==> src/rtl/booth_multiplier.sv <==
// -----------------------------------------------------------------------------
// booth_multiplier
//
// Sequential radix-2 Booth multiplier. Multiplies two WIDTH-bit operands into a
// 2*WIDTH-bit product, one Booth step per clock, using a WIDTH+1 bit internal
// datapath so that both unsigned and two's complement operands give an exact
// product. Uses the same start/busy/done handshake as the sequential divider.
//
// Ports:
//   clk          clock, all state updates on the rising edge
//   rst          asynchronous, active-low reset
//   start        request a multiply; sampled only when busy=0
//   signed_mode  1 = two's complement operands, 0 = unsigned; sampled with start
//   a            multiplicand; sampled with start
//   b            multiplier; sampled with start
//   busy         high while an operation is in progress
//   done         one-cycle pulse when p is updated
//   p            product; holds until the next completion
// -----------------------------------------------------------------------------
module booth_multiplier #(
    parameter int unsigned WIDTH = 16
) (
    input  logic                 clk,
    input  logic                 rst,
    input  logic                 start,
    input  logic                 signed_mode,
    input  logic [WIDTH-1:0]     a,
    input  logic [WIDTH-1:0]     b,
    output logic                 busy,
    output logic                 done,
    output logic [2*WIDTH-1:0]   p
);

    // One extra bit so the unsigned extremes survive the signed Booth recoding.
    localparam int unsigned E  = WIDTH + 1;
    localparam int unsigned CW = $clog2(E + 1);
    localparam logic [CW-1:0] LAST_COUNT = CW'(E);

    typedef enum logic [1:0] {
        S_IDLE,
        S_RUN,
        S_DONE
    } state_t;

    state_t               state, state_n;
    logic [E-1:0]         acc,   acc_n;
    logic [E-1:0]         q,     q_n;
    logic                 q1,    q1_n;
    logic [E-1:0]         m,     m_n;
    logic [CW-1:0]        count, count_n;
    logic [2*WIDTH-1:0]   p_reg, p_n;

    logic [E-1:0]         addsub;
    logic [E-1:0]         a_ext;
    logic [E-1:0]         b_ext;

    // -------------------------------------------------------------------------
    // State and datapath registers
    // -------------------------------------------------------------------------
    always_ff @(posedge clk or negedge rst) begin
        if (!rst) begin
            state <= S_IDLE;
            acc   <= '0;
            q     <= '0;
            q1    <= 1'b0;
            m     <= '0;
            count <= '0;
            p_reg <= '0;
        end else begin
            state <= state_n;
            acc   <= acc_n;
            q     <= q_n;
            q1    <= q1_n;
            m     <= m_n;
            count <= count_n;
            p_reg <= p_n;
        end
    end

    // -------------------------------------------------------------------------
    // Operand extension to the internal width
    // -------------------------------------------------------------------------
    always_comb begin
        a_ext = signed_mode ? {a[WIDTH-1], a} : {1'b0, a};
        b_ext = signed_mode ? {b[WIDTH-1], b} : {1'b0, b};
    end

    // -------------------------------------------------------------------------
    // Booth recoding of the current multiplier bit pair
    // -------------------------------------------------------------------------
    always_comb begin
        addsub = acc;
        unique case ({q[0], q1})
            2'b01:   addsub = acc + m;
            2'b10:   addsub = acc - m;
            default: addsub = acc;
        endcase
    end

    // -------------------------------------------------------------------------
    // Next-state and next-datapath logic
    // -------------------------------------------------------------------------
    always_comb begin
        state_n = state;
        acc_n   = acc;
        q_n     = q;
        q1_n    = q1;
        m_n     = m;
        count_n = count;
        p_n     = p_reg;

        unique case (state)
            S_IDLE, S_DONE: begin
                if (start) begin
                    m_n     = a_ext;
                    q_n     = b_ext;
                    acc_n   = '0;
                    q1_n    = 1'b0;
                    count_n = '0;
                    state_n = S_RUN;
                end else begin
                    state_n = S_IDLE;
                end
            end

            S_RUN: begin
                // Arithmetic shift right of {A,Q,Q_1}, applied to the
                // post-add accumulator so add and shift share one cycle.
                acc_n   = {addsub[E-1], addsub[E-1:1]};
                q_n     = {addsub[0], q[E-1:1]};
                q1_n    = q[0];
                count_n = count + CW'(1);
                if (count_n == LAST_COUNT) begin
                    // Low 2*WIDTH bits of {A,Q}: all of Q plus the low
                    // WIDTH-1 bits of A.
                    p_n     = {acc_n[WIDTH-2:0], q_n};
                    state_n = S_DONE;
                end
            end

            default: begin
                state_n = S_IDLE;
            end
        endcase
    end

    // -------------------------------------------------------------------------
    // Outputs
    // -------------------------------------------------------------------------
    always_comb begin
        busy = (state == S_RUN);
        done = (state == S_DONE);
        p    = p_reg;
    end

endmodule

==> config.mk <==
export PLATFORM = asap7
export DESIGN_NAME = booth_multiplier
export DESIGN_NICKNAME = d
export VERILOG_FILES = /design/src/rtl/booth_multiplier.sv
export SDC_FILE = /design/constraint.sdc
export NUM_CORES = 1
export LEC_CHECK = 0
export BUFFER_PORTS_ARGS = -buffer_cell BUFx4_ASAP7_75t_R
export CAP_MARGIN = 25
export CORE_MARGIN = 2
export CORE_UTILIZATION = 40
export CORNER = WC
export CTS_BUF_LIST = BUFx16f_ASAP7_75t_R
export DETAILED_ROUTE_END_ITERATION = 8
export PLACE_DENSITY_LB_ADDON = 0.12
export RECOVER_POWER = 100
export SYNTH_ARGS = -nofsm -noshare
export SYNTH_HDL_FRONTEND = slang
export SYNTH_SLANG_ARGS = --single-unit
==> constraint.sdc <==
# times in ps, capacitances in fF
create_clock -name clk -period 670 [get_ports clk]
set_clock_uncertainty 15 [all_clocks]
set_input_delay 33.5 -clock clk [delete_from_list [all_inputs] [get_ports clk]]
set_output_delay 33.5 -clock clk [all_outputs]
set_load 5 [all_outputs]
== Yosys cells after proc, flatten, opt, wreduce, memory -nomap -nowiden ==
Index checks and enable logic that the tools add are counted.

* Register bits: 91
* Output and inout bits: 34
* Bits of input ports: 36
* Word-level logic and storage cells: 37

* Reductions and logical operators: 6
* Eq/ne operators: 7
* Multiplexer cells: 14
* Add/subtract/negate cells: 3

{| class="wikitable"
|+ Operators by type and width
! operator !! number
|-
| $pmux W17 S2 || 3
|-
| $mux W17 || 4
|-
| $add A17 B17 Y17 || 1
|-
| $sub A17 B17 Y17 || 1
|-
| $pmux W5 S2 || 1
|-
| $reduce_and A2 Y1 || 3
|-
| $add A5 B1 Y5 const B || 1
|-
| $eq A5 B5 Y1 const B || 1
|-
| $mux W5 || 1
|-
| $eq A2 B1 Y1 const B || 2
|-
| $eq A2 B2 Y1 const B || 2
|-
| $pmux W2 S2 || 1
|-
| $logic_not A2 Y1 || 1
|-
| $mux W1 || 2
|-
| $mux W2 || 1
|-
| $ne A2 B1 Y1 const B || 1
|-
| $ne A2 B2 Y1 const B || 1
|-
| $pmux W1 S2 || 1
|-
| $reduce_bool A2 Y1 || 1
|-
| $reduce_or A2 Y1 || 1
|}

== Logic depth before layout (Yosys ltp) ==
Gate-level depths: netlist of the first run.

* Depth after elaboration: 4
* Depth in mapped cells: 14
* Gate-level depth less buffers: 12

== Least setup slack after synthesis of the first run ==
No wires, ideal clock.

* Path kind: reg-to-reg
* Start point: reg q[0]
* End point: reg acc[7]
* Data required time: 643.8 ps
* Buffers on the path: 2
* Clock period less this slack: 737.4 ps
* Data arrival time: 711.2 ps
* Path slack: -67.4 ps
* Stages on the path, launching flop included: 15
* Library setup time: 11.2 ps
* Cell sequence: DFFASRHQNx1 INVx1 BUFx2 AO21x1 XNOR2x2 FAx1 OR2x2 OAI21x1 AO211x2 AO21x1 XNOR2x2 AND2x2 XNOR2x2 AO32x1 BUFx2

* Cells in the longest elaborated chain, start to end: 3
* Elaborated cells between the ends (all ways): 4
* Classes of those cells: 2 x eq/ne; 2 x mux

{| class="wikitable"
|+ RTL lines
! what !! RTL line !! source
|-
| from (decl) || 47 || <nowiki>logic [E-1:0] q, q_n;</nowiki>
|-
| from (signal assigned) || 72 || <nowiki>q <= q_n;</nowiki>
|-
| $eq A2 B2 Y1 or $eq A2 B1 Y1 (tied branches) || 93 || <nowiki>unique case ({q[0], q1})</nowiki>
|-
| $pmux W17 S2 * || 93 ||
|-
| $pmux W17 S2 * || 112 || <nowiki>unique case (state)</nowiki>
|-
| to (signal assigned) || 71 || <nowiki>acc <= acc_n;</nowiki>
|-
| to (decl) || 46 || <nowiki>logic [E-1:0] acc, acc_n;</nowiki>
|}

Every way passes the cells marked *; elsewhere a longest branch is shown, timed or not.
A chain may end at the register's enable or synchronous reset.

== Worst setup path after layout of the first run ==
* Start point: reg m[0]
* End point: reg p_reg[31], in the netlist p[31]

* Cells in the longest elaborated chain, start to end: 2
* Elaborated cells between the ends (all ways): 3
* Classes of those cells: 2 x add/sub; 1 x mux

{| class="wikitable"
|+ RTL lines
! what !! RTL line !! source
|-
| from (decl) || 49 || <nowiki>logic [E-1:0] m, m_n;</nowiki>
|-
| from (signal assigned) || 74 || <nowiki>m <= m_n;</nowiki>
|-
| $sub A17 B17 Y17 or $add A17 B17 Y17 (tied branches) || 95, 94 ||
|-
| $pmux W17 S2 * || 93 ||
|-
| to (signal assigned) || 76 || <nowiki>p_reg <= p_n;</nowiki>
|-
| to (decl) || 51 || <nowiki>logic [2*WIDTH-1:0] p_reg, p_n;</nowiki>
|}

Marked as above.

==> results of run 1 <==
[critical path: cells and delay by family, from the launching register on]
family	cells	cell delay, ps
AO/OA/AOI/OAI	3	175
AND/OR/NAND/NOR	6	317
XOR/XNOR	1	55
flip-flops	1	102
[worst paths after layout]
path | startpoint | endpoint | slack, ps | cells after the start
setup reg to reg | m[0] | p[31] | -29 | 10
hold / removal | b[15] | q[15] | 2 | 2
min in group asynchronous | rst | acc[3] | 42 | 3
setup / recovery | m[0] | p[31] | -29 | 10
hold reg to reg | p[27] | p[27] | 69 | 1
max in group asynchronous | rst | m[16] | 443 | 3
[layout by cell type, fill, tap and decap left out, types with 8 or more instances in the layout]
cell         synthesis  layout
AND4x1              11      11
AOI21x1              9       9
XNOR2x2             32      32
NOR2x1              34      34
OR2x2                9       9
INVx1               76      76
BUFx3                3      14
TIEHIx1              1      90
BUFx2               44      83
BUFx16f              0       9
XOR2x2              13      13
AO21x1              62      62
OA21x2              34      34
AND3x1              19      18
OA211x2             13      13
OAI21x1             10      10
DFFASRHQNx1         90      90
OR3x1               13      13
NAND2x1             29      29
AO32x1              20      20
BUFx4                0      69
AO221x1             19      19
OR4x1                8       8
AND2x2              38      38
[area by class of cell]
| type | instances | area [um2] |
|---|---|---|
| Tie cell | 90 | 3.94 |
| Inverter | 77 | 3.44 |
| Multi-Input combinational cell | 424 | 47.4 |
| Timing Repair Buffer | 172 | 15.2 |
| Sequential cell | 90 | 34.1 |
| Clock buffer | 9 | 2.89 |
| Clock inverter | 7 | 0.758 |
| Fill cell | 1170 | 105 |
| Timing Repair inverter | 1 | 0.0437 |
| Tap cell | 108 | 3.15 |
[timing repair]
action / CTS / global route
pin swaps: 3 / 5
gates cloned: 2 / 1
hold endpoints to repair: 41 / 0
setup buffers: 4 / 6
setup endpoints to repair: 17 / 14
resized for setup: 9 / 6
hold buffers: 16 / 0
[metrics by stage]
step           cell area [um2]  hold WS, ps
2_1_floorplan             92.4        -9.75
3_3_place_gp               105         46.5
3_5_place_dp               105         46.2
4_1_cts                    110        0.200
5_1_grt                    111       0.0211
6_report                   111         1.61
[metal layers]
layer	vias up	wire, um	GRT usage (%)
M1	2573	-	-
M2	3821	881	16.7
M3	400	1030	14.1
M4	61	172	1.83
M5	0	60	1.92
M6	0	0	0
M7	-	0	0
[cell families (layout without fill, tap and decap cells)]
logic type | after synthesis | in the layout | synth area share (%)
adders and majority gates | 8 | 8 | 1.27
other | 1 | 90 | 0.0495
xor gates and xnor gates | 48 | 48 | 8.75
AOI/OAI and AO/OA | 190 | 190 | 24.6
buffers and inverters | 126 | 266 | 8.08
DFF | 90 | 90 | 38.6
and+or+nand+nor | 177 | 178 | 18.6
==> out/summary.txt, run 1 <==
RSZ-0062 raised after global routing - true
Top-Level Pins - 70
count of buffers inserted at the top-level ports - 69
max cap viols - 0
total negative slack - -110 ps
worst path cell trace - AND4x2, AO32x2, AND3x4, OA21x2, OR5x1, OR4x1, OA211x2, XOR2x2, AND4x1, OR4x1
Starting DRT DRC Count - 140
number of detailed-route iterations in the first pass - 4
share of the core filled with cells - 51.4%
clock buffer depth - 2
Slew Viols, Final - 64
Wirelength per Cell - 2.19 um
total wirelength of the detailed-routed design - 2140 um
category of the worst setup path capture point - flip-flop
Starting Density - 41.0%
die boundary width - 18.9 um
fraction of layout instances using a drive strength above 1 - 40.5%
# DRC - 0
weighted congestion reported at the end of routability-driven placement - 0.581
endpoints failing setup - 8
Layout Nets - 902
Worst Slack Setup Final - -29.1 ps
post-route clock period utilization - 104%
Cell Count Post-Placement - 933
kind of critical path - reg -> reg
slew of the pin with the lowest slew margin - 427 ps
kind of start point of the critical path - flip-flop
Worst-path clk slew - 19 ps
Congestion Overflow GR - 0
clock net sink count - 90
count of antenna-violating nets left after detailed routing - 0
antenna cell count - 0
Mapped Cells - 640
Avg Cell Area, Syn - 0.138 um2
share of the synthesized area in the top cell type - 38.6%
pin count of the biggest net entering global routing - 64
fraction of the yosys area taken by sequential cells - 38.6%
Commonest cells post-synth - 90 x DFFASRHQNx1, 76 x INVx1, 62 x AO21x1, 44 x BUFx2, 38 x AND2x2
peak per-stage delay on the critical path - 102 ps
first-pass GRT wire length - 3300 um
top flip-flop cell by instance count after synthesis - DFFASRHQNx1
area added between synthesis and finish - 25.4%
most frequent cell after synthesis - DFFASRHQNx1
post-synth design cell area - 88.4 um2
non-filler cells, final - 978
dominant cell type by count on the critical path - OR4x1
worst slew margin relative to its limit - -33.5%
CP Data Arrival Time - 718 ps
TritonCTS clock tree - done
cts bufs inserted - 9
library cell with the largest summed area after synthesis - DFFASRHQNx1
number of flip-flops and latches in the synthesized netlist - 90
clock tree root buffer cell - BUFx16f
number of global-route vias before repair - 6219
max reg flops - 32
leading post-synthesis cells by cell area - DFFASRHQNx1 39%, AO21x1 6.1%, XNOR2x2 5.8%
worst-skew pair later-pin latency - 68 ps
Post-DP HPWL - 1640 um
detailed-route via count - 6855
setup slack at placement - -59.8 ps
maximum fanout along the worst path - 6
average vias per placed instance - 7.01
outcome - finished with violations
Floorplan Core Area - 216 um2
time the worst path needs with I/O delays and setup - 699 ps
data required time of the worst path - 689 ps
final hold violations - 0
CTS HTree Levels - 3
maximum clock rate - 1430 MHz
Site Rows - 54
Critical-path top delay cell - DFFASRHQNx1
area enclosed by the die boundary - 356 um2
path category of the worst min-delay check - in -> reg
number of warnings issued by yosys - 1
GRT Resource Usage Total - 7.10%
async set-reset flop share out of synthesis - 100%
number of distinct standard cells referenced by the synthesized netlist - 45
y dimension of the die - 18.9 um
violated checks - slew limit, setup timing
Power of run 1 is left out: the tool's default activity adds up to more than one toggle a clock period on the data nets, which glitch-free logic cannot reach.
==> inputs of run 2 (changes only) <==
--- a/config.mk
+++ b/config.mk
@@ -8,12 +8,13 @@
 export BUFFER_PORTS_ARGS = -buffer_cell BUFx4_ASAP7_75t_R
 export CAP_MARGIN = 25
 export CORE_MARGIN = 2
-export CORE_UTILIZATION = 40
+export CORE_UTILIZATION = 55
 export CORNER = WC
-export CTS_BUF_LIST = BUFx16f_ASAP7_75t_R
+export CTS_BUF_LIST = BUFx4_ASAP7_75t_R
 export DETAILED_ROUTE_END_ITERATION = 8
 export PLACE_DENSITY_LB_ADDON = 0.12
 export RECOVER_POWER = 100
+export SETUP_SLACK_MARGIN = 30.0
 export SYNTH_ARGS = -nofsm -noshare
 export SYNTH_HDL_FRONTEND = slang
 export SYNTH_SLANG_ARGS = --single-unit
==> run 2 against run 1 <==
  * The run still ends with slew limit, setup timing unresolved
  * Flip-flop and latch count unchanged
  * Register-to-register slack better by 2 ps
  * Final cell count up 4.5%
  * Die area down 22%
  * Global-route usage up 1.8 points
  * Sequential share of layout area down 0.55 points
  * Critical path depth up 1
  * Clock-buffer cell count unchanged
  * Setup slack better by 1.5 ps
  * Hold slack better by 7.9 ps
  * Fmax up 0.22%
==> out/summary.txt, run 2 (synthesized netlist as in run 1, its figures left out) <==
most common cell after layout, fill and taps aside - BUFx2
clock buffer depth - 2
CP Data Arrival Time - 753 ps
Non-Filler Cell Area, Final - 113 um2
Reg-to-Reg End - p[31]
# DRC - 0
area added between synthesis and finish - 27.7%
category of the worst setup path capture point - flip-flop
number of detailed-route iterations in the first pass - 4
antenna cell count - 0
r2r setup slk - -28 ps
maximum clock rate - 1430 MHz
RSZ-0062 raised after global routing - true
number of global-route vias before repair - 6604
worst slew margin relative to its limit - -34.5%
Worst Hold Path EP - m[2]
HP Start - a[2]
violated checks - slew limit, setup timing
Post-DP HPWL - 1550 um
Top-Level Pins - 70
data required time of the worst path - 725 ps
Site Rows - 46
area enclosed by the die boundary - 278 um2
worst-skew pair later-pin latency - 99 ps
GRT Resource Usage Total - 8.87%
cts bufs inserted - 9
count of buffers inserted at the top-level ports - 69
weighted congestion reported at the end of routability-driven placement - 0.595
path category of the worst min-delay check - in -> reg
Hold Path Stages - 4
average vias per placed instance - 6.96
fraction of layout instances using a drive strength above 1 - 44.7%
final-layout worst hold slack - 9.55 ps
y dimension of the die - 16.7 um
slew of the pin with the lowest slew margin - 431 ps
Wirelength per Cell - 2.00 um
clock tree root buffer cell - BUFx4
kind of start point of the critical path - flip-flop
TritonCTS clock tree - done
leading cell types in the layout, fill and taps excluded - 143 x BUFx2, 90 x DFFASRHQNx1, 90 x TIEHIx1, 78 x BUFx4, 75 x INVx1
startpoint of the most critical register-to-register path - q[0]
Worst-path clk slew - 43 ps
CTS HTree Levels - 3
kind of critical path - reg -> reg
max reg flops - 32
first-pass GRT wire length - 3260 um
pin count of the biggest net entering global routing - 65
Starting Density - 56.6%
Slew Viols, Final - 65
endpoints failing setup - 10
count of antenna-violating nets left after detailed routing - 0
die boundary width - 16.7 um
count of cells along the worst register-to-register path - 11
maximum fanout along the worst path - 5
Cell Area, Placed - 105 um2
total wirelength of the detailed-routed design - 2050 um
Worst Slack Setup Final - -27.5 ps
Fill cells - 834
Starting DRT DRC Count - 207
detailed-route via count - 7118
time the worst path needs with I/O delays and setup - 698 ps
total negative slack - -124 ps
outcome - finished with violations
Layout Nets - 962
clock net sink count - 90
post-route clock period utilization - 104%
Floorplan Core Area - 156 um2
max cap viols - 0
Congestion Overflow GR - 0
final hold violations - 0
## run 2: worst max-delay path, cell delays in order (launching register included)
cell and delay, ps:
DFFASRHQNx1 115, INVx1 44, BUFx2 41, AO32x1 48
XOR2x2 63, XNOR2x2 60, OA211x2 51, OR2x2 43
OA211x2 57, XOR2x2 55, AND4x1 47, OR4x1 29
## run 2: area by class of cell
class                           count  area, um2  share of cell area (%)
Inverter                           77       3.43                    3.03
Clock inverter                      7      0.583                   0.516
Timing Repair Buffer              233       19.6                    17.4
Sequential cell                    90       34.1                    30.2
Timing Repair inverter              1     0.0437                  0.0387
Clock buffer                        9      0.919                   0.813
Tap cell                           92       2.68                    2.38
Multi-Input combinational cell    423       47.6                    42.1
Tie cell                           90       3.94                    3.49
## run 2: worst max path at each step
| stage | slack (ps) | cells after the start | start | to |
|---|---|---|---|---|
| 2_1_floorplan | -51 | 12 | m[6] | acc[14] |
| 3_3_place_gp | -30 | 11 | m[3] | p[31] |
| 3_5_place_dp | -42 | 11 | m[3] | acc[13] |
| 4_1_cts | -23 | 10 | m[3] | p[31] |
| 5_1_grt | -39 | 11 | q[0] | p[31] |
| 6_report | -28 | 11 | q[0] | p[31] |
## run 2: per-stage QoR
| stage | utilization [%] | instances | setup slack [ps] |
|---|---|---|---|
| final | 72.3 | 1022 | -27.5 |
| after global routing | 72.3 | 1022 | -39.2 |
| after CTS | 72.2 | 1021 | -22.9 |
| after detailed placement | 67.0 | 922 | -42.0 |
| after global placement | 67.0 | 922 | -30.1 |
| after floorplan | - | 729 | -51.2 |
## run 2: timing repair
| action | in CTS | in global routing |
|---|---|---|
| hold buffers | 75 | 0 |
| cloned | 1 | 0 |
| endpoints found under the hold margin | 98 | 0 |
| pin swaps | 6 | 7 |
| setup buffers | 7 | 1 |
| endpoints found under the setup margin | 21 | 22 |
## run 2: per-layer routing
| metal | wire [um] | global-route usage, % | vias up | part of all wire, % |
|---|---|---|---|---|
| M1 | - | - | 2690 | - |
| M5 | 67 | 2.73 | 2 | 3.3 |
| M6 | 0 | 0 | 0 | 0 |
| M3 | 1020 | 18.2 | 516 | 50 |
| M2 | 742 | 20.3 | 3846 | 36 |
| M7 | 0 | 0 | - | 0 |
| M4 | 221 | 1.80 | 64 | 11 |
Power of run 2 is left out for the same reason.
